The PDK used here is IHP SG13G2 with a modified .lib file: the timing, capacitance and power values were changed, while the .lef, .gds and wire RC files are unchanged. All results below are for the modified .lib, and differ from what the original PDK gives.

### src/rtl/bcd_down_timer_pkg.sv
// Shared types and constants for the BCD countdown timer.
package bcd_down_timer_pkg;

  typedef enum logic [1:0] {
    IDLE    = 2'd0,
    RUN     = 2'd1,
    PAUSE   = 2'd2,
    EXPIRED = 2'd3
  } state_t;

  localparam logic [3:0] BCD_MAX = 4'd9;

  function automatic logic [3:0] clamp_bcd(input logic [3:0] d);
    return (d > BCD_MAX) ? BCD_MAX : d;
  endfunction

endpackage

### src/rtl/bcd_down_digit.sv
// One BCD digit of the countdown chain: loads a clamped value, decrements with wrap 0->9.
module bcd_down_digit
  import bcd_down_timer_pkg::*;
(
  input  logic       clk,
  input  logic       rst,
  input  logic       load,
  input  logic [3:0] load_val,
  input  logic       dec_in,
  output logic [3:0] digit,
  output logic       borrow_out
);

  logic [3:0] digit_q;

  always_ff @(posedge clk) begin
    if (rst) begin
      digit_q <= '0;
    end else if (load) begin
      digit_q <= clamp_bcd(load_val);
    end else if (dec_in) begin
      digit_q <= (digit_q == 4'd0) ? BCD_MAX : digit_q - 4'd1;
    end
  end

  assign digit      = digit_q;
  assign borrow_out = dec_in && (digit_q == 4'd0);

endmodule

### src/rtl/bcd_down_timer.sv
// Multi-digit BCD countdown timer with prescaler, pause and registered DONE pulse.
// Optional macro BCD_TIMER_AUTO_RELOAD_EN: reload the last preset on expiry and keep running.
module bcd_down_timer
  import bcd_down_timer_pkg::*;
#(
  parameter int unsigned DIGITS   = 4,
  parameter int unsigned TICK_DIV = 100000000
) (
  input  logic                clk,
  input  logic                rst,
  input  logic                LOAD,
  input  logic [4*DIGITS-1:0] PRESET,
  input  logic                START,
  output logic [4*DIGITS-1:0] COUNT,
  output logic                RUNNING,
  output logic                DONE,
  output logic                ZERO
);

  localparam int unsigned CW = 4 * DIGITS;
  localparam int unsigned PW = (TICK_DIV > 1) ? $clog2(TICK_DIV) : 1;
  localparam logic [PW-1:0] PRESC_MAX = PW'(TICK_DIV - 1);

  state_t          state, state_next;
  logic [PW-1:0]   presc;
  logic [DIGITS:0] borrow;
  logic [CW-1:0]   count, load_val, reload_val;
  logic            tick, expire_evt, underflow, digit_load, reload_ok;
  logic            done_arm, done_q, running_q;

`ifdef BCD_TIMER_AUTO_RELOAD_EN
  logic [CW-1:0] preset_keep;

  always_ff @(posedge clk) begin
    if (rst) begin
      preset_keep <= '0;
    end else if (LOAD) begin
      preset_keep <= PRESET;
    end
  end

  assign reload_ok  = (preset_keep != '0);
  assign reload_val = preset_keep;
`else
  assign reload_ok  = 1'b0;
  assign reload_val = '0;
`endif

  assign ZERO       = (count == '0);
  assign tick       = (state == RUN) && START && (presc == PRESC_MAX);
  assign expire_evt = tick && (count == CW'(1));

  // A borrow out of the top digit means a tick hit an all-zero count: instead of
  // wrapping, the chain is reloaded (stored preset with auto-reload, else zero).
  assign borrow[0]  = tick;
  assign underflow  = borrow[DIGITS];
  assign digit_load = LOAD || underflow;
  assign load_val   = LOAD ? PRESET : reload_val;

  for (genvar g = 0; g < DIGITS; g++) begin : g_digit
    bcd_down_digit u_digit (
      .clk        (clk),
      .rst        (rst),
      .load       (digit_load),
      .load_val   (load_val[4*g +: 4]),
      .dec_in     (borrow[g]),
      .digit      (count[4*g +: 4]),
      .borrow_out (borrow[g+1])
    );
  end

  always_comb begin
    state_next = state;
    case (state)
      IDLE:    if (START && !ZERO) state_next = RUN;
      RUN: begin
        if (!START)                       state_next = PAUSE;
        else if (expire_evt && !reload_ok) state_next = EXPIRED;
      end
      PAUSE:   if (START)  state_next = RUN;
      EXPIRED: if (!START) state_next = IDLE;
      default: state_next = IDLE;
    endcase
    if (LOAD) state_next = IDLE;
  end

  always_ff @(posedge clk) begin
    if (rst) begin
      state     <= IDLE;
      presc     <= '0;
      running_q <= 1'b0;
      done_arm  <= 1'b0;
      done_q    <= 1'b0;
    end else begin
      state     <= state_next;
      running_q <= (state_next == RUN);
      if (LOAD) begin
        presc    <= '0;
        done_arm <= 1'b0;
        done_q   <= 1'b0;
      end else begin
        if ((state == RUN) && START) begin
          presc <= tick ? '0 : presc + 1'b1;
        end
        done_arm <= expire_evt;
        done_q   <= done_arm;
      end
    end
  end

  assign COUNT   = count;
  assign RUNNING = running_q;
  assign DONE    = done_q;

endmodule

### config.mk
export PLATFORM = ihp-sg13g2
export DESIGN_NAME = bcd_down_timer
export DESIGN_NICKNAME = d
export VERILOG_FILES = /design/src/rtl/bcd_down_timer_pkg.sv /design/src/rtl/bcd_down_digit.sv /design/src/rtl/bcd_down_timer.sv
export SDC_FILE = /design/constraint.sdc
export NUM_CORES = 1
export LEC_CHECK = 0
export BUFFER_PORTS_ARGS = -buffer_cell sg13g2_buf_2
export CAP_MARGIN = 25
export CORE_MARGIN = 20
export CORE_UTILIZATION = 35
export DETAILED_ROUTE_END_ITERATION = 12
export LIB_FILES = /design/modified/sg13g2_stdcell_typ_1p20V_25C.lib
export SETUP_SLACK_MARGIN = 0.4
export SYNTH_ARGS = -nofsm -noshare
export SYNTH_HDL_FRONTEND = slang
export SYNTH_SLANG_ARGS = --single-unit
### constraint.sdc
create_clock -name clk -period 1 [get_ports clk]
set_input_delay 0 -clock clk [delete_from_list [all_inputs] [get_ports clk]]
set_output_delay 0 -clock clk [all_outputs]
set_load 0.02 [all_outputs]
### ihp-sg13g2_excerpts/config.mk
# Excerpt of ihp-sg13g2/config.mk
# A value set with ?= is a default, which the design's own settings replace.
export DONT_USE_CELLS += \
sg13g2_lgcp_1 \
sg13g2_sighold \
sg13g2_slgcp_1 \
sg13g2_dfrbp_2
export CORE_MARGIN ?= 17.5
export PLACE_DENSITY ?= 0.65
export MIN_ROUTING_LAYER    ?= Metal2
export MAX_ROUTING_LAYER    ?= Metal5
### ihp-sg13g2_excerpts/tech.lef
# Excerpt of ihp-sg13g2/lef/sg13g2_tech.lef
LAYER Metal1
  TYPE ROUTING ;
  DIRECTION HORIZONTAL ;
  PITCH 0.42 ;
  WIDTH 0.16 ;
END Metal1
LAYER Metal2
  TYPE ROUTING ;
  DIRECTION VERTICAL ;
  PITCH 0.48 ;
  WIDTH 0.20 ;
END Metal2
LAYER Metal3
  TYPE ROUTING ;
  DIRECTION HORIZONTAL ;
  PITCH 0.42 ;
  WIDTH 0.20 ;
END Metal3
LAYER Metal4
  TYPE ROUTING ;
  DIRECTION VERTICAL ;
  PITCH 0.48 ;
  WIDTH 0.20 ;
END Metal4
LAYER Metal5
  TYPE ROUTING ;
  DIRECTION HORIZONTAL ;
  PITCH 0.42 ;
  WIDTH 0.20 ;
END Metal5
# Excerpt of ihp-sg13g2/lef/sg13g2_stdcell.lef
SITE CoreSite
  CLASS CORE ;
  SIZE 0.48 BY 3.78 ;
END CoreSite
### ihp-sg13g2_excerpts/setRC.tcl
# Excerpt of ihp-sg13g2/setRC.tcl
# Resistance in kohm and capacitance in pF, per um of wire. Final timing uses extracted values instead.
set_layer_rc -layer Metal2 -resistance 2.53519E-03 -capacitance 1.69121E-04
set_layer_rc -layer Metal3 -resistance 1.54329E-03 -capacitance 1.82832E-04
set_layer_rc -layer Metal4 -resistance 6.31424E-04 -capacitance 1.66454E-04
set_layer_rc -layer Metal5 -resistance 6.84051E-04 -capacitance 8.57431E-05
set_wire_rc -signal -resistance 2.07259E-03 -capacitance 1.73072E-04
set_wire_rc -clock -resistance 2.48603E-03 -capacitance 1.44812E-04
### ihp-sg13g2_excerpts/modified/cells.lib
/* modified .lib: these are not the original PDK's values */
/* Excerpt of the modified library that the flow read. Cells: for some kinds of gate, the type with
   the most instances after synthesis of the first run. Some cells of the worst setup path after
   synthesis of the first run are included. Delay tables are given for some arcs of that path, cut
   to the rows and columns near its slews and loads. Further tables are examples, with their first
   few index points only. Other cells, attributes and tables are omitted. */
/* /design/modified/sg13g2_stdcell_typ_1p20V_25C.lib (modified) */
library (sg13g2_stdcell_typ_1p20V_25C) {
  delay_model : table_lookup;
  capacitive_load_unit (1,pf);
  leakage_power_unit : "1pW";
  time_unit : "1ns";
  voltage_unit : "1V";
  input_threshold_pct_fall : 50;
  input_threshold_pct_rise : 50;
  nom_voltage : 1.2;
  output_threshold_pct_fall : 50;
  output_threshold_pct_rise : 50;
  slew_lower_threshold_pct_fall : 20;
  slew_lower_threshold_pct_rise : 20;
  slew_upper_threshold_pct_fall : 80;
  slew_upper_threshold_pct_rise : 80;
  power_lut_template (POWER_7x7ds1) {
    variable_1 : input_transition_time;
    variable_2 : total_output_net_capacitance;
  }
  lu_table_template (TIMING_DELAY_7x7ds1) {
    variable_1 : input_net_transition;
    variable_2 : total_output_net_capacitance;
  }
  power_lut_template (passive_POWER_7x1ds1) {
    variable_1 : input_transition_time;
  }
  cell (sg13g2_a21oi_1) {
    area : 9.072;
    cell_leakage_power : 206.059;
    pin (Y) {
      direction : "output";
      function : "!((A1*A2)+B1)";
      max_capacitance : 0.3;
      timing () {
        related_pin : "A1";
        timing_sense : negative_unate;
        timing_type : combinational;
        cell_rise (TIMING_DELAY_7x7ds1) {
          index_1 ("0.0186, 0.0966");
          index_2 ("0.001, 0.0234");
          values ( \
            "0.0267388, 0.101861", \
            "0.0414092, 0.120362" \
          );
        }
      }
    }
    pin (A1) {
      direction : "input";
      capacitance : 0.00412907;
      rise_capacitance : 0.00409071;
      fall_capacitance : 0.00416743;
    }
    pin (A2) {
      direction : "input";
      capacitance : 0.0041778;
      rise_capacitance : 0.00424127;
      fall_capacitance : 0.00411433;
    }
    pin (B1) {
      direction : "input";
      capacitance : 0.00394326;
      rise_capacitance : 0.00403986;
      fall_capacitance : 0.00384667;
    }
  }
  cell (sg13g2_and2_1) {
    area : 9.072;
    cell_leakage_power : 400.445;
    pin (X) {
      direction : "output";
      function : "(A*B)";
      max_capacitance : 0.3;
      timing () {
        related_pin : "A";
        timing_sense : positive_unate;
        timing_type : combinational;
        cell_rise (TIMING_DELAY_7x7ds1) {
          index_1 ("0.0186, 0.0966, 0.174");
          index_2 ("0.001, 0.0234");
          values ( \
            "0.0358006, 0.0729443", \
            "0.0531831, 0.0908523", \
            "0.0645899, 0.102705" \
          );
        }
      }
    }
    pin (A) {
      direction : "input";
      capacitance : 0.00333075;
      rise_capacitance : 0.00333312;
      fall_capacitance : 0.00332837;
    }
    pin (B) {
      direction : "input";
      capacitance : 0.00332232;
      rise_capacitance : 0.00339224;
      fall_capacitance : 0.00325239;
    }
  }
  cell (sg13g2_buf_1) {
    area : 7.2576;
    cell_leakage_power : 165.475;
    pin (X) {
      direction : "output";
      function : "A";
      max_capacitance : 0.3;
      timing () {
        related_pin : "A";
        timing_sense : positive_unate;
        timing_type : combinational;
        cell_rise (TIMING_DELAY_7x7ds1) {
          index_1 ("0.0186, 0.0966");
          index_2 ("0.001, 0.0234");
          values ( \
            "0.0258445, 0.0599638", \
            "0.0431466, 0.0775986" \
          );
        }
      }
    }
    pin (A) {
      direction : "input";
      capacitance : 0.00228602;
      rise_capacitance : 0.00231566;
      fall_capacitance : 0.00225639;
    }
  }
  cell (sg13g2_dfrbpq_1) {
    area : 48.9888;
    cell_leakage_power : 1010.82;
    pin (Q) {
      direction : "output";
      function : "IQ";
      max_capacitance : 0.3;
      timing () {
        related_pin : "CLK";
        timing_sense : non_unate;
        timing_type : rising_edge;
        cell_fall (TIMING_DELAY_7x7ds1) {
          index_1 ("0.0186, 0.0966, 0.174");
          index_2 ("0.039, 0.0648");
          values ( \
            "0.170612, 0.210601", \
            "0.197122, 0.237091", \
            "0.214773, 0.254729" \
          );
        }
      }
    }
    pin (CLK) {
      direction : "input";
      capacitance : 0.00290816;
      rise_capacitance : 0.00311782;
      fall_capacitance : 0.00266357;
      internal_power () {
        rise_power (passive_POWER_7x1ds1) {
          index_1 ("0.0186, 0.0966");
          values ( \
            "0.0118201, 0.0114067" \
          );
        }
      }
    }
    pin (D) {
      direction : "input";
      capacitance : 0.0014906;
      rise_capacitance : 0.00148001;
      fall_capacitance : 0.00150121;
    }
    pin (RESET_B) {
      direction : "input";
      capacitance : 0.00534099;
      rise_capacitance : 0.00535142;
      fall_capacitance : 0.0053323;
    }
    ff (IQ,IQN) {
      clear : "RESET_B'";
      clocked_on : "CLK";
      next_state : "D";
    }
  }
  cell (sg13g2_inv_1) {
    area : 5.4432;
    cell_leakage_power : 183.339;
    pin (Y) {
      direction : "output";
      function : "!(A)";
      max_capacitance : 0.3;
      timing () {
        related_pin : "A";
        timing_sense : negative_unate;
        timing_type : combinational;
        cell_rise (TIMING_DELAY_7x7ds1) {
          index_1 ("0.0186, 0.0966, 0.174");
          index_2 ("0.001, 0.0234");
          values ( \
            "0.0178913, 0.0738603", \
            "0.0346551, 0.11082", \
            "0.0430296, 0.140096" \
          );
        }
      }
    }
    pin (A) {
      direction : "input";
      capacitance : 0.00335492;
      rise_capacitance : 0.00341546;
      fall_capacitance : 0.00329438;
    }
  }
  cell (sg13g2_mux2_1) {
    area : 18.144;
    cell_leakage_power : 586.287;
    pin (X) {
      direction : "output";
      function : "(!S*A0)+(S*A1)";
      max_capacitance : 0.3;
      timing () {
        related_pin : "A0";
        timing_sense : positive_unate;
        timing_type : combinational;
        cell_rise (TIMING_DELAY_7x7ds1) {
          index_1 ("0.0186, 0.0966, 0.174");
          index_2 ("0.001, 0.0234, 0.039");
          values ( \
            "0.0474351, 0.0898365, 0.116489", \
            "0.068758, 0.111359, 0.138069", \
            "0.083268, 0.126405, 0.153201" \
          );
        }
      }
    }
    pin (A0) {
      direction : "input";
      capacitance : 0.00275274;
      rise_capacitance : 0.00279478;
      fall_capacitance : 0.0027107;
    }
    pin (A1) {
      direction : "input";
      capacitance : 0.00285576;
      rise_capacitance : 0.00289763;
      fall_capacitance : 0.0028139;
    }
    pin (S) {
      direction : "input";
      capacitance : 0.00499981;
      rise_capacitance : 0.00504562;
      fall_capacitance : 0.00495399;
    }
  }
  cell (sg13g2_nand2_1) {
    area : 7.2576;
    cell_leakage_power : 108.057;
    pin (Y) {
      direction : "output";
      function : "!(A*B)";
      max_capacitance : 0.3;
      timing () {
        related_pin : "B";
        timing_sense : negative_unate;
        timing_type : combinational;
        cell_fall (TIMING_DELAY_7x7ds1) {
          index_1 ("0.174, 0.3294, 0.6408");
          index_2 ("0.001, 0.0234, 0.039");
          values ( \
            "0.0421636, 0.111925, 0.150481", \
            "0.0526299, 0.141124, 0.184506", \
            "0.0665332, 0.186558, 0.239996" \
          );
        }
      }
    }
    pin (A) {
      direction : "input";
      capacitance : 0.00363627;
      rise_capacitance : 0.00368883;
      fall_capacitance : 0.00358372;
    }
    pin (B) {
      direction : "input";
      capacitance : 0.00375243;
      rise_capacitance : 0.003901;
      fall_capacitance : 0.00360385;
    }
  }
  cell (sg13g2_nor2_1) {
    area : 7.2576;
    cell_leakage_power : 115.264;
    pin (Y) {
      direction : "output";
      function : "!(A+B)";
      max_capacitance : 0.3;
      timing () {
        related_pin : "B";
        timing_sense : negative_unate;
        timing_type : combinational;
        cell_rise (TIMING_DELAY_7x7ds1) {
          index_1 ("0.0186, 0.0966");
          index_2 ("0.001, 0.0234, 0.039");
          values ( \
            "0.0301271, 0.142701, 0.21928", \
            "0.0495706, 0.17271, 0.249374" \
          );
        }
      }
      internal_power () {
        related_pin : "B";
        rise_power (POWER_7x7ds1) {
          index_1 ("0.0186, 0.0966");
          index_2 ("0.001, 0.0234");
          values ( \
            "0.00302731, 0.00359354", \
            "0.00291426, 0.00325026" \
          );
        }
      }
    }
    pin (A) {
      direction : "input";
      capacitance : 0.00325353;
      rise_capacitance : 0.00322303;
      fall_capacitance : 0.00328402;
    }
    pin (B) {
      direction : "input";
      capacitance : 0.00312339;
      rise_capacitance : 0.00320226;
      fall_capacitance : 0.00304451;
    }
  }
  cell (sg13g2_nor3_1) {
    area : 9.072;
    pin (Y) {
      direction : "output";
      function : "!(A+B+C)";
      max_capacitance : 0.3;
      timing () {
        related_pin : "A";
        timing_sense : negative_unate;
        timing_type : combinational;
        cell_fall (TIMING_DELAY_7x7ds1) {
          index_1 ("0.174, 0.3294");
          index_2 ("0.001, 0.0234");
          values ( \
            "0.0658594, 0.137517", \
            "0.0874165, 0.184188" \
          );
        }
      }
      timing () {
        related_pin : "B";
        timing_sense : negative_unate;
        timing_type : combinational;
        cell_fall (TIMING_DELAY_7x7ds1) {
          index_1 ("0.0186, 0.0966");
          index_2 ("0.001, 0.0234");
          values ( \
            "0.0232562, 0.0652891", \
            "0.0472008, 0.104903" \
          );
        }
      }
      timing () {
        related_pin : "C";
        timing_sense : negative_unate;
        timing_type : combinational;
        cell_rise (TIMING_DELAY_7x7ds1) {
          index_1 ("0.0186, 0.0966");
          index_2 ("0.001, 0.0234");
          values ( \
            "0.0467245, 0.217518", \
            "0.0679388, 0.242522" \
          );
        }
      }
    }
    pin (A) {
      direction : "input";
      capacitance : 0.00322175;
      rise_capacitance : 0.00317804;
      fall_capacitance : 0.00326545;
    }
    pin (B) {
      direction : "input";
      capacitance : 0.00323382;
      rise_capacitance : 0.00322354;
      fall_capacitance : 0.00324411;
    }
    pin (C) {
      direction : "input";
      capacitance : 0.00310167;
      rise_capacitance : 0.00318451;
      fall_capacitance : 0.00301883;
    }
  }
  cell (sg13g2_nor4_2) {
    area : 21.7728;
    pin (Y) {
      direction : "output";
      function : "!(A+B+C+D)";
      max_capacitance : 0.6;
      timing () {
        related_pin : "A";
        timing_sense : negative_unate;
        timing_type : combinational;
        cell_rise (TIMING_DELAY_7x7ds1) {
          index_1 ("0.0966, 0.174");
          index_2 ("0.001, 0.0468, 0.078");
          values ( \
            "0.116161, 0.350302, 0.507588", \
            "0.130317, 0.366906, 0.52437" \
          );
        }
      }
    }
    pin (A) {
      direction : "input";
      capacitance : 0.006162;
      rise_capacitance : 0.00609081;
      fall_capacitance : 0.00623318;
    }
    pin (B) {
      direction : "input";
      capacitance : 0.00611736;
      rise_capacitance : 0.0060988;
      fall_capacitance : 0.00613592;
    }
    pin (C) {
      direction : "input";
      capacitance : 0.0060691;
      rise_capacitance : 0.00609916;
      fall_capacitance : 0.00603905;
    }
    pin (D) {
      direction : "input";
      capacitance : 0.00592135;
      rise_capacitance : 0.00611899;
      fall_capacitance : 0.00572371;
    }
  }
  cell (sg13g2_o21ai_1) {
    area : 9.072;
    cell_leakage_power : 219.087;
    pin (Y) {
      direction : "output";
      function : "!((A1+A2)*B1)";
      max_capacitance : 0.3;
      timing () {
        related_pin : "A1";
        timing_sense : negative_unate;
        timing_type : combinational;
        cell_rise (TIMING_DELAY_7x7ds1) {
          index_1 ("0.0186, 0.0966, 0.174");
          index_2 ("0.001, 0.0234, 0.039");
          values ( \
            "0.035426, 0.118522, 0.175422", \
            "0.0505346, 0.135697, 0.192746", \
            "0.0603585, 0.150395, 0.207653" \
          );
        }
      }
    }
    pin (A1) {
      direction : "input";
      capacitance : 0.00488875;
      rise_capacitance : 0.00502306;
      fall_capacitance : 0.00475443;
    }
    pin (A2) {
      direction : "input";
      capacitance : 0.00484387;
      rise_capacitance : 0.00511493;
      fall_capacitance : 0.00457281;
    }
    pin (B1) {
      direction : "input";
      capacitance : 0.00465396;
      rise_capacitance : 0.00478445;
      fall_capacitance : 0.00452348;
    }
  }
  cell (sg13g2_or2_1) {
    area : 9.072;
    cell_leakage_power : 230.939;
    pin (X) {
      direction : "output";
      function : "(A+B)";
      max_capacitance : 0.3;
      timing () {
        related_pin : "A";
        timing_sense : positive_unate;
        timing_type : combinational;
        cell_rise (TIMING_DELAY_7x7ds1) {
          index_1 ("0.0186, 0.0966, 0.174");
          index_2 ("0.001, 0.0234");
          values ( \
            "0.0293107, 0.0636173", \
            "0.0486358, 0.0832146", \
            "0.0610984, 0.0961293" \
          );
        }
      }
    }
    pin (A) {
      direction : "input";
      capacitance : 0.00274031;
      rise_capacitance : 0.00272982;
      fall_capacitance : 0.00275079;
    }
    pin (B) {
      direction : "input";
      capacitance : 0.0025498;
      rise_capacitance : 0.00260735;
      fall_capacitance : 0.00249225;
    }
  }
  cell (sg13g2_tiehi) {
    area : 7.2576;
    cell_leakage_power : 98.7124;
    pin (L_HI) {
      direction : "output";
      function : "1";
    }
  }
  cell (sg13g2_xor2_1) {
    area : 14.5152;
    cell_leakage_power : 262.44;
    pin (X) {
      direction : "output";
      function : "(A^B)";
      max_capacitance : 0.3;
      timing () {
        related_pin : "A";
        timing_sense : non_unate;
        timing_type : combinational;
        cell_rise (TIMING_DELAY_7x7ds1) {
          index_1 ("0.0186, 0.0966");
          index_2 ("0.001, 0.0234");
          values ( \
            "0.0369975, 0.12012", \
            "0.0550239, 0.140973" \
          );
        }
      }
      internal_power () {
        related_pin : "B";
        rise_power (POWER_7x7ds1) {
          index_1 ("0.0186, 0.0966");
          index_2 ("0.001, 0.0234, 0.039");
          values ( \
            "0.00638253, 0.00600645, 0.00581203", \
            "0.00575661, 0.00570675, 0.00558112" \
          );
        }
      }
    }
    pin (A) {
      direction : "input";
      capacitance : 0.00821574;
      rise_capacitance : 0.00831352;
      fall_capacitance : 0.00811794;
    }
    pin (B) {
      direction : "input";
      capacitance : 0.00734392;
      rise_capacitance : 0.00745998;
      fall_capacitance : 0.00722786;
    }
  }
}
# results with the modified .lib
-- Word level (Yosys, flattened, before mapping)
Cells that the tools add are included.
- register bits after elaboration: 48
- input port bits: 20
- output and inout bits: 19
- add/subtract/negate cells: 5
- magnitude comparators: 4
- eq/ne operators: 6
- mux-type cells: 25
- reduce and logical (&&, ||, !) cells: 21
- operator list (kind ; number):
    $mux W4 ; 16
    $add A27 B1 Y27 const B ; 1
    $eq A27 B27 Y1 const B ; 1
    $mux W27 ; 1
    $eq A16 B1 Y1 const B ; 1
    $gt A4 B4 Y1 const B ; 4
    $logic_not A16 Y1 ; 1
    $logic_not A4 Y1 ; 4
    $mux W16 ; 1
    $sub A4 B1 Y4 const B ; 4
    $mux W2 ; 6
    $logic_and A1 B1 Y1 ; 8
    $pmux W2 S4 ; 1
    $reduce_bool A2 Y1 ; 4
    $eq A2 B1 Y1 const B ; 2
    $eq A2 B2 Y1 const B ; 2
    $logic_not A2 Y1 ; 1
    $reduce_or A2 Y1 ; 1
    $logic_not A1 Y1 ; 1
    $logic_or A1 B1 Y1 ; 1

-- Longest topological paths before layout
Gate-level depths: netlist of the first run.
- word-level depth: 9
- depth in mapped cells: 9
- mapped depth without buffers: 6

-- Modules after synthesis
From an unflattened synthesis of the first run, not the netlist that was laid out.
- cell total of the unflattened synthesis: 329
- area total of the unflattened synthesis: 5265.2 sq um
- modules (own cells, without submodules) (module ; times used ; cells each ; area each (sq um)):
    bcd_down_timer ; 1 ; 201 ; 3269.5
    bcd_down_digit ; 4 ; 32 ; 498.9

-- Least setup slack after synthesis of the first run
Ideal clock, no wire load.
- path type: reg-to-reg
- start: register g_digit[0].u_digit.digit_q[0]
- end: register g_digit[0].u_digit.digit_q[3]
- library setup time: 0.085 ns
- data arrival time: 0.872 ns
- required time: 0.915 ns
- path slack: 0.043 ns
- stages on the path, launching flop included: 7
- path buffers: 0
- cells stage by stage: dfrbpq_1 > nor4_2 > nand2_1 > nor2_1 > nor3_1 > nor3_1 > nor3_1
- longest elaborated chain between the ends: 7
- elaborated cells on any way between the ends: 11
- classes of those cells: add/sub: 1; mux: 3; reduce/logical: 7
- RTL lines (element ; line ; source):
    start: declaration ; bcd_down_digit.sv:14 ; logic [3:0] digit_q;
    start signal: assignment ; bcd_down_digit.sv:20 ; digit_q <= clamp_bcd(load_val);
    start signal: assignment ; bcd_down_digit.sv:22 ; digit_q <= (digit_q == 4'd0) ? BCD_MAX : digit_q - 4'd1;
    parallel branches: the longest is 7 deep, another holds $sub A4 B1 Y4 ; - ;
Parallel ways; which one is timed is not known. The select of a mux whose other input is x is not followed.
A chain may end at the register's enable or synchronous reset.

-- Worst setup path in the final report of the first run
- start: register presc[16]
- end: register running_q, in the netlist RUNNING
- longest elaborated chain between the ends: 8
- RTL lines (element ; line ; source):
    start: declaration ; bcd_down_timer.sv:25 ; logic [PW-1:0] presc;
    start signal: assignment ; bcd_down_timer.sv:103 ; presc <= tick ? '0 : presc + 1'b1;
    $eq A27 B27 Y1 ; bcd_down_timer.sv:50 ; assign tick = (state == RUN) && START && (presc == PRESC_MAX);
    $logic_and A1 B1 Y1 ; bcd_down_timer.sv:50 ;
    $logic_and A1 B1 Y1 ; bcd_down_timer.sv:51 ; assign expire_evt = tick && (count == CW'(1));
    $mux W2 ; bcd_down_timer.sv:78 ; else if (expire_evt && !reload_ok) state_next = EXPIRED;
    $mux W2 ; bcd_down_timer.sv:77 ; if (!START) state_next = PAUSE;
    $pmux W2 S4 ; bcd_down_timer.sv:74 ; case (state)
    $mux W2 ; bcd_down_timer.sv:84 ; if (LOAD) state_next = IDLE;
    $eq A2 B1 Y1 ; bcd_down_timer.sv:96 ; running_q <= (state_next == RUN);
    end signal: assignment ; bcd_down_timer.sv:96 ;
    end: declaration ; bcd_down_timer.sv:29 ; logic done_arm, done_q, running_q;
No other way between the ends.

-- Use of the excerpt's cells after synthesis of the first run
- instances and area (cell ; number ; area of all instances (sq um)):
    dfrbpq_1 ; 48 ; 2351.5
    nor2_1 ; 47 ; 341.1
    nand2_1 ; 28 ; 203.2
    xor2_1 ; 16 ; 232.2
    o21ai_1 ; 16 ; 145.2
    nor3_1 ; 13 ; 117.9
    inv_1 ; 12 ; 65.3
    a21oi_1 ; 10 ; 90.7
    and2_1 ; 10 ; 90.7
    buf_1 ; 9 ; 65.3
    nor4_2 ; 7 ; 152.4
    or2_1 ; 7 ; 63.5
    mux2_1 ; 6 ; 108.9
    tiehi ; 1 ; 7.3
    other types (16) ; 90 ; 1028.6
    total ; 320 ; 5063.8

-- Worst setup path after synthesis of the first run, arc by arc
Ideal clock, no wire load.
- path type: reg-to-reg
- clock arrival at the launching flip-flop: 0.0000 ns
- arc by arc (cell ; timing arc ; edge in and out ; input transition (ns) ; fanout ; load (pF) ; cell delay (ns) ; arrival at the output (ns)):
    dfrbpq_1 ; CLK to Q ; rise to fall ; 0.0000 ; 8 ; 0.0463 ; 0.1756 ; 0.1756
    nor4_2 ; A to Y ; fall to rise ; 0.1027 ; 5 ; 0.0181 ; 0.2048 ; 0.3804
    nand2_1 ; B to Y ; rise to fall ; 0.1831 ; 6 ; 0.0183 ; 0.0976 ; 0.4779
    nor2_1 ; B to Y ; fall to rise ; 0.0757 ; 4 ; 0.0305 ; 0.1995 ; 0.6774
    nor3_1 ; A to Y ; rise to fall ; 0.2254 ; 1 ; 0.0030 ; 0.0802 ; 0.7576
    nor3_1 ; C to Y ; fall to rise ; 0.0532 ; 1 ; 0.0032 ; 0.0733 ; 0.8309
    nor3_1 ; B to Y ; rise to fall ; 0.0723 ; 1 ; 0.0015 ; 0.0409 ; 0.8718
- data arrival time: 0.8718 ns
- required time: 0.9153 ns
- path slack: 0.0435 ns

# results with the modified .lib
==> flow_summary.json, run 1 <==
{
  "worst_ir_drop_vdd_mv": 7.65,
  "route.metal3.wl_mm": 4.80,
  "ys_warn_count": 1,
  "cts_buffer_depth": 2,
  "dp_hpwl_mm": 7.47,
  "fin_worst_skew_ns": 0.00378,
  "drive_gt1_share_pct": 33.8,
  "route.vias.total": 2991,
  "globalRouteOverflowTotal": 0,
  "power.density_mw_per_mm2": 576,
  "setup_viol": 0,
  "p_leak_nw": 759,
  "syn-instance-count": 320,
  "fin_crit_ns": 0.874,
  "pin_count": 39,
  "portBuffers": 38,
  "wl_per_cell_um": 21.9,
  "final_cell_mix": "buf_1 (83), buf_2 (70), tiehi (48)",
  "drt_first_iter_violations": 144,
  "drt_first_pass_iters": 4,
  "postLayoutCoreUtil_pct": 53.4,
  "gp_congestion": 0.496,
  "max_freq_mhz": 1140,
  "metal2_length_mm": 6.47,
  "num_antenna_cells": 0,
  "place_area_mm2": 0.00602,
  "final_cell_area_mm2": 0.00752,
  "rrSetupSlack_ns": 0.13,
  "grt_max_degree": 9,
  "area_growth_pct": 48.4,
  "grt_pass1_vias": 2950,
  "htreeDepth": 3,
  "cts.sinks": 48,
  "metal4_length_um": 575,
  "antenna_found_initial": 0,
  "cp_max_fo": 3,
  "path_clk_slew_ns": 0.03,
  "ys_ff_latch": 48,
  "ys_seq_area_share_pct": 46.4,
  "grt_pass1_wl_mm": 18.6,
  "fp.dieW_um": 160,
  "worstSetupStartpointType": "register",
  "detail-route-antenna-nets": 0,
  "gr-usage-all-layers_pct": 6.28,
  "crit_type": "register to register",
  "rsz0062_at_grt": "true",
  "hold_viol_final": 0,
  "cp.required_ns": 1.03,
  "drv_fanout": 0,
  "clk_latency_ns": 0.11,
  "maxCapViolations": 0,
  "endpoint_kind": "register",
  "start_util_pct": 36.0,
  "routed_via_density": 5.53,
  "clk_root_buffer_cell": "buf_4",
  "cts_buffers": 9,
  "fillCellCount": 817,
  "ys.flop_type": "dfrbpq_1",
  "finalWirelength_mm": 11.9,
  "arrival_ns": 0.90,
  "syn_area_mm2": 0.00506,
  "hold_path_class": "primary input to register",
  "tightest_slew_ns": 0.233,
  "die_y_um": 160,
  "tritoncts": "built",
  "min_period_over_period_pct": 87.4,
  "rows": 31,
  "maxSlewHeadroom_pct": 90.7,
  "fin_nets": 557,
  "status": "finished, final reports clean",
  "drv_slew": 0,
  "die-area_mm2": 0.0257,
  "drc": 0,
  "synth.avg_cell_area_um2": 15.8,
  "tapcell.inserted": 0,
  "synth_cell_type_count": 30,
  "setup_tns_ns": 0,
  "final_common_cell": "buf_1",
  "core_area_mm2": 0.0141
}
-- flip-flops by register name, summed over array words and instances, names as in the netlist --
signal                 cells
presc                     27
g_digit.u_digit.digit     16
state                      2
DONE                       1
RUNNING                    1
done_arm                   1
-- synthesized netlist by cell type (10+ instances only) --
cell type	n	area, um2
a21oi_1	10	90.7
and2_1	10	90.7
dfrbpq_1	48	2350
inv_1	12	65.3
nand2_1	28	203
nand3_1	11	99.8
nand4_1	11	120
nor2_1	47	341
nor3_1	13	118
nor4_1	14	152
o21ai_1	16	145
xor2_1	16	232
-- worst max-delay path, stage by stage (launching register included) --
cell and delay (ns):
dfrbpq_2 0.14, nand4_1 0.07, buf_1 0.05, buf_1 0.05, or2_1 0.07, nor4_2 0.13, nand4_1 0.08, buf_2 0.05
a221oi_1 0.10, nor2b_1 0.05
-- timing repair --
item	in CTS	in global routing
resized for setup	67	28
setup buffers	64	30
endpoints found under the setup margin	47	47
pin swaps	51	34
hold buffers	9	0
endpoints found under the hold margin	9	0
-- final timing paths --
check                                 to       start  cells past startpoint
max                              RUNNING   presc[16]                      9
min          g_digit[2].u_digit.digit[2]  PRESET[11]                      3
max reg2reg                      RUNNING   presc[16]                      9
min reg2reg                         DONE    done_arm                      1
-- metrics by stage --
step                      power [mW]  hold WS, ns  setup WS (ns)  cells
final                           4.33       0.0112          0.126    541
after global routing            4.49      0.00846         0.0656    541
after CTS                       4.35      0.00157          0.136    511
after detailed placement        3.28        0.102         0.0679    423
after global placement          3.28        0.103         0.0961    423
after floorplan                 3.13       0.0458          0.138    367
-- layer usage --
metal   part of all wire [%]  up-vias  track usage [%]
Metal1                     -     1556                -
Metal2                    54     1359             16.8
Metal3                    40       73             9.19
Metal4                   4.8        3           0.0882
Metal5                  0.22        -                0
-- cell type report --
class | count | area [um2] | area share, %
Multi-Input combinational cell | 248 | 2840 | 37.9
Clock buffer | 15 | 174 | 2.32
Sequential cell | 48 | 2410 | 32.0
Inverter | 12 | 67.1 | 0.893
Timing Repair Buffer | 170 | 1670 | 22.3
Tie cell | 48 | 348 | 4.64
-- where the power goes --
group | internal [mW] | switching (mW)
Combinational | 0.228 | 0.252
Sequential | 2.85 | 0.0333
Clock | 0.507 | 0.459
Total | 3.58 | 0.744
-- cell families (layout without fill, tap and decap cells) --
group	count (synthesis)	in the layout	share of synthesized area, %
other cells	1	48	0.143
simple gates	180	180	33.7
flops	48	48	46.4
compound gates	37	37	7.45
buf+inv	23	197	2.94
mux	6	6	2.15
xor+xnor	25	25	7.17
Power figures use the tool's default switching activity.
==> inputs of run 2 (changes only) <==
--- a/config.mk
+++ b/config.mk
@@ -7,6 +7,7 @@
 export LEC_CHECK = 0
 export BUFFER_PORTS_ARGS = -buffer_cell sg13g2_buf_2
 export CAP_MARGIN = 25
+export CORE_ASPECT_RATIO = 2
 export CORE_MARGIN = 20
 export CORE_UTILIZATION = 35
 export DETAILED_ROUTE_END_ITERATION = 12
# results with the modified .lib
==> flow_summary.json, run 2 (synthesis results as in run 1) <==
{
  "gr-usage-all-layers_pct": 6.39,
  "arrival_ns": 0.84,
  "rsz0062_at_grt": "true",
  "final_common_cell": "buf_1",
  "drt_first_iter_violations": 153,
  "power_mw": 4.83,
  "seq_area_mm2": 0.00241,
  "setup_tns_ns": 0,
  "detail-route-antenna-nets": 0,
  "portBuffers": 38,
  "drc": 0,
  "core_area_mm2": 0.0141,
  "cp_max_fo": 5,
  "rows": 44,
  "endpoint_kind": "register",
  "hold_path_class": "primary input to register",
  "maxCapViolations": 0,
  "status": "finished, final reports clean",
  "cts_buffers": 9,
  "fin_nets": 548,
  "finalWirelength_mm": 12.3,
  "cts_buffer_depth": 2,
  "antenna_found_initial": 0,
  "crit_type": "register to register",
  "drv_slew": 0,
  "p_sw_uw": 812,
  "htreeDepth": 3,
  "clockPowerShare_pct": 30.2,
  "routed_via_density": 5.71,
  "drive_gt1_share_pct": 33.6,
  "die_y_um": 210,
  "grt_max_degree": 9,
  "tapcell.inserted": 0,
  "setup_viol": 0,
  "holdBufCountCts": 0,
  "tightest_slew_ns": 0.164,
  "worstSetupStartpointType": "register",
  "cts.sinks": 48,
  "hold_viol_final": 0,
  "swShare_pct": 16.8,
  "grt_pass1_vias": 2890,
  "min_period_over_period_pct": 85.3,
  "route.vias.total": 3042,
  "max_freq_mhz": 1170,
  "drt_first_pass_iters": 5,
  "cp_top_family": "simple AND/OR/NAND/NOR gates",
  "clk_root_buffer_cell": "buf_8",
  "globalRouteOverflowTotal": 0,
  "preCtsSetupSlack_ns": 0.0792,
  "fp.dieW_um": 125,
  "p_seq_share_pct": 59.8,
  "top_register": "presc",
  "cpMostUsedCell": "buf_1",
  "fillCellCount": 812,
  "combPwrFrac_pct": 10.0,
  "final_cell_mix": "buf_1 (86), buf_2 (64), tiehi (48)",
  "pin_count": 39,
  "fin_worst_skew_ns": 0.00185,
  "cp_cell_sequence": "nor4_2 > buf_1 > and3_1 > nand4_1 > buf_4 > buf_1 > nor3_2 > nor3_1 > nor4_1",
  "whs_ns": 0.0214,
  "wl_per_cell_um": 23.1,
  "num_antenna_cells": 0,
  "die-area_mm2": 0.0263,
  "power.density_mw_per_mm2": 648,
  "maxSlewHeadroom_pct": 93.5,
  "max_stage_delay_ns": 0.13,
  "drv_fanout": 0,
  "gp_congestion": 0.501,
  "tritoncts": "built",
  "largest_reg_flops": 27,
  "crit_buf_inv": 3,
  "p_leak_nw": 766,
  "dp_hpwl_mm": 8.48,
  "worst_slack_ns": 0.147,
  "cp.required_ns": 0.99,
  "area_growth_pct": 47.3,
  "start_util_pct": 36.0,
  "clk_latency_ns": 0.09,
  "grt_pass1_wl_mm": 18.9,
  "p_int_mw": 4.02,
  "multi_input_area_mm2": 0.00283,
  "path_clk_slew_ns": 0.02,
  "fin_crit_ns": 0.853,
  "crit_slowest_cell": "dfrbpq_2",
  "worst_ir_drop_vdd_mv": 4.05
}
run 2: tightest hold or removal path, delay by kind of cell:
| kind | cells | cell delay, ns |
|---|---|---|
| AOI/OAI and AO/OA | 1 | 0.03 |
| buffers and inverters | 1 | 0.03 |
| and+or+nand+nor | 1 | 0.02 |
run 2: power groups by stage:
stage               clock, mW  sequential [mW]  combinational, mW
finish                   1.46             2.89              0.481
CTS                      1.50             2.89              0.456
detailed placement          0             2.91              0.373
global placement            0             2.91              0.369
floorplan                   0             2.92              0.211
global route             1.57             2.90              0.522
run 2: final cells by class:
cell class                 instances  share of cell area (%)
timing repair buffer             161                    20.7
tie                               48                    4.67
multi-input combinational        248                    37.9
inverter                          12                   0.924
sequential                        48                    32.3
clock buffer                      16                    3.53
run 2: routing by layer:
metal	vias to the layer above	track usage (%)	wire length [um]
Metal4	0	0.705	1200
Metal1	1538	-	-
Metal2	1359	19.4	7240
Metal5	-	0	0
Metal3	145	7.09	3860
run 2: final timing paths:
path,end,depth (start not counted),start,slack [ns]
hold reg to reg,DONE,1,done_arm,0.17
setup reg to reg,g_digit[2].u_digit.digit[0],9,presc[12],0.15
hold / removal,g_digit[2].u_digit.digit[2],3,PRESET[10],0.02
setup / recovery,g_digit[2].u_digit.digit[0],9,presc[12],0.15
run 2: stage by stage:
step           instances  instance area, um2  utilization (%)
5_1_grt              533                7460             53.1
2_1_floorplan        367                5580                -
4_1_cts              513                7180             51.1
3_5_place_dp         426                6050             43.1
6_report             533                7460             53.1
3_3_place_gp         426                6050             43.1
run 2: what timing repair did:
action,4_1_cts,5_1_grt
setup buffers,71,20
setup endpoints to repair,47,46
gates cloned,0,0
hold endpoints to repair,0,0
gates resized for setup,66,18
pin swaps,48,15
==> inputs of run 3 (changes only) <==
--- a/config.mk
+++ b/config.mk
@@ -13,6 +13,7 @@
 export DETAILED_ROUTE_END_ITERATION = 12
 export LIB_FILES = /design/modified/sg13g2_stdcell_typ_1p20V_25C.lib
 export SETUP_SLACK_MARGIN = 0.4
+export SKIP_LAST_GASP = 1
 export SYNTH_ARGS = -nofsm -noshare
 export SYNTH_HDL_FRONTEND = slang
 export SYNTH_SLANG_ARGS = --single-unit
==> constraint.sdc (replaced) <==
create_clock -name clk -period 1 [get_ports clk]
set_input_delay 0.05 -clock clk [delete_from_list [all_inputs] [get_ports clk]]
set_output_delay 0.05 -clock clk [all_outputs]
set_load 0.02 [all_outputs]
# results with the modified .lib
==> flow_summary.json, run 3 (synthesis results as in run 1) <==
{
  "rsz0062_at_grt": "true",
  "gr-usage-all-layers_pct": 6.34,
  "clk_latency_ns": 0.08,
  "min_period_over_period_pct": 85.9,
  "final_cell_mix": "buf_1 (84), buf_2 (70), tiehi (48)",
  "wl_per_cell_um": 22.8,
  "setup_tns_ns": 0,
  "endpoint_kind": "register",
  "status": "finished, final reports clean",
  "grt_pass1_wl_mm": 18.3,
  "largest_reg_flops": 27,
  "tightest_slew_ns": 0.150,
  "route.vias.total": 3001,
  "num_antenna_cells": 0,
  "postLayoutCoreUtil_pct": 53.6,
  "power.density_mw_per_mm2": 639,
  "drv_fanout": 0,
  "grt_pass1_vias": 2798,
  "setup_viol": 0,
  "swShare_pct": 16.6,
  "fp.dieW_um": 125,
  "globalRouteOverflowTotal": 0,
  "p_int_mw": 4.01,
  "core_area_mm2": 0.0141,
  "arrival_ns": 0.86,
  "antenna_found_initial": 0,
  "crit_type": "register to register",
  "p_leak_nw": 764,
  "grt_max_degree": 9,
  "max_freq_mhz": 1160,
  "htreeDepth": 3,
  "p_seq_share_pct": 60.1,
  "maxCapViolations": 0,
  "path_clk_slew_ns": 0.02,
  "final_common_cell": "buf_1",
  "p_sw_uw": 799,
  "cp_cell_sequence": "nor4_2 > buf_1 > nand3_1 > buf_4 > nor4_2 > buf_2 > nand4_1 > buf_2 > a221oi_1 > nor2b_1",
  "rows": 44,
  "cts_buffer_depth": 2,
  "top_register": "presc",
  "cts_buffers": 9,
  "die_y_um": 210,
  "routed_via_density": 5.57,
  "multi_input_area_mm2": 0.00283,
  "max_stage_delay_ns": 0.13,
  "worst_ir_drop_vdd_mv": 7.97,
  "area_growth_pct": 48.8,
  "drc": 0,
  "combPwrFrac_pct": 10.2,
  "cp.required_ns": 1.00,
  "worstSetupStartpointType": "register",
  "maxSlewHeadroom_pct": 94.0,
  "finalWirelength_mm": 12.3,
  "detail-route-antenna-nets": 0,
  "clk_root_buffer_cell": "buf_8",
  "cp_max_fo": 2,
  "pin_count": 39,
  "drive_gt1_share_pct": 36.0,
  "seq_area_mm2": 0.00242,
  "drv_slew": 0,
  "crit_slowest_cell": "nor4_2",
  "tritoncts": "built",
  "drt_first_pass_iters": 4,
  "drt_first_iter_violations": 193,
  "fin_nets": 555,
  "hold_path_class": "primary input to register",
  "fin_worst_skew_ns": 0.00161,
  "start_util_pct": 36.0,
  "fin_crit_ns": 0.859,
  "gp_congestion": 0.503,
  "hold_viol_final": 0,
  "power_mw": 4.81,
  "tapcell.inserted": 0,
  "portBuffers": 38,
  "dp_hpwl_mm": 8.33,
  "fillCellCount": 788,
  "clockPowerShare_pct": 29.8,
  "die-area_mm2": 0.0263,
  "cts.sinks": 48
}
run 3: final timing paths:
| path | end | from | slack [ns] | depth (start not counted) |
|---|---|---|---|---|
| setup reg to reg | RUNNING | presc[9] | 0.14 | 10 |
| hold / removal | g_digit[1].u_digit.digit[2] | PRESET[6] | 0.07 | 3 |
| setup / recovery | RUNNING | presc[9] | 0.14 | 10 |
| hold reg to reg | DONE | done_arm | 0.17 | 1 |
run 3: critical path: cells and delay by family (launching register included):
kind / cells / cell delay, ns
simple gates: 5 / 0.34
flops: 1 / 0.12
compound gates: 1 / 0.10
buf+inv: 4 / 0.19
run 3: power by group through the flow:
stage | Combinational [mW] | Clock (mW) | Sequential (mW)
final | 0.489 | 1.43 | 2.89
after global routing | 0.527 | 1.55 | 2.90
after CTS | 0.458 | 1.46 | 2.89
after detailed placement | 0.371 | 0 | 2.91
after global placement | 0.369 | 0 | 2.91
after floorplan | 0.211 | 0 | 2.92
run 3: area by class of cell:
class	instances	area share, %
Tie cell	48	4.62
Multi-Input combinational cell	248	37.6
Inverter	12	0.891
Sequential cell	48	32.1
Timing Repair Buffer	168	21.5
Clock buffer	15	3.39
run 3: routing by layer:
layer	part of all wire [%]	track usage [%]	wire, um
Metal5	0.32	0	39
Metal2	60	19.6	7350
Metal4	8.5	0.353	1040
Metal3	31	7.00	3870
run 3: stage by stage:
step / cells / hold slack, ns / area, um2 / worst slack (ns)
floorplan: 367 / 0.0958 / 5580 / 0.138
global placement: 426 / 0.158 / 6050 / 0.105
detailed placement: 426 / 0.158 / 6050 / 0.0811
CTS: 519 / 0.0641 / 7230 / 0.152
global route: 539 / 0.0670 / 7540 / 0.0813
finish: 539 / 0.0722 / 7540 / 0.141
run 3: repair_timing:
action	CTS	global route
gates resized for setup	72	27
gates cloned	0	0
hold endpoints to repair	0	0
pin swaps	47	19
hold buffers	0	0
endpoints found under the setup margin	47	47
setup buffers	78	20
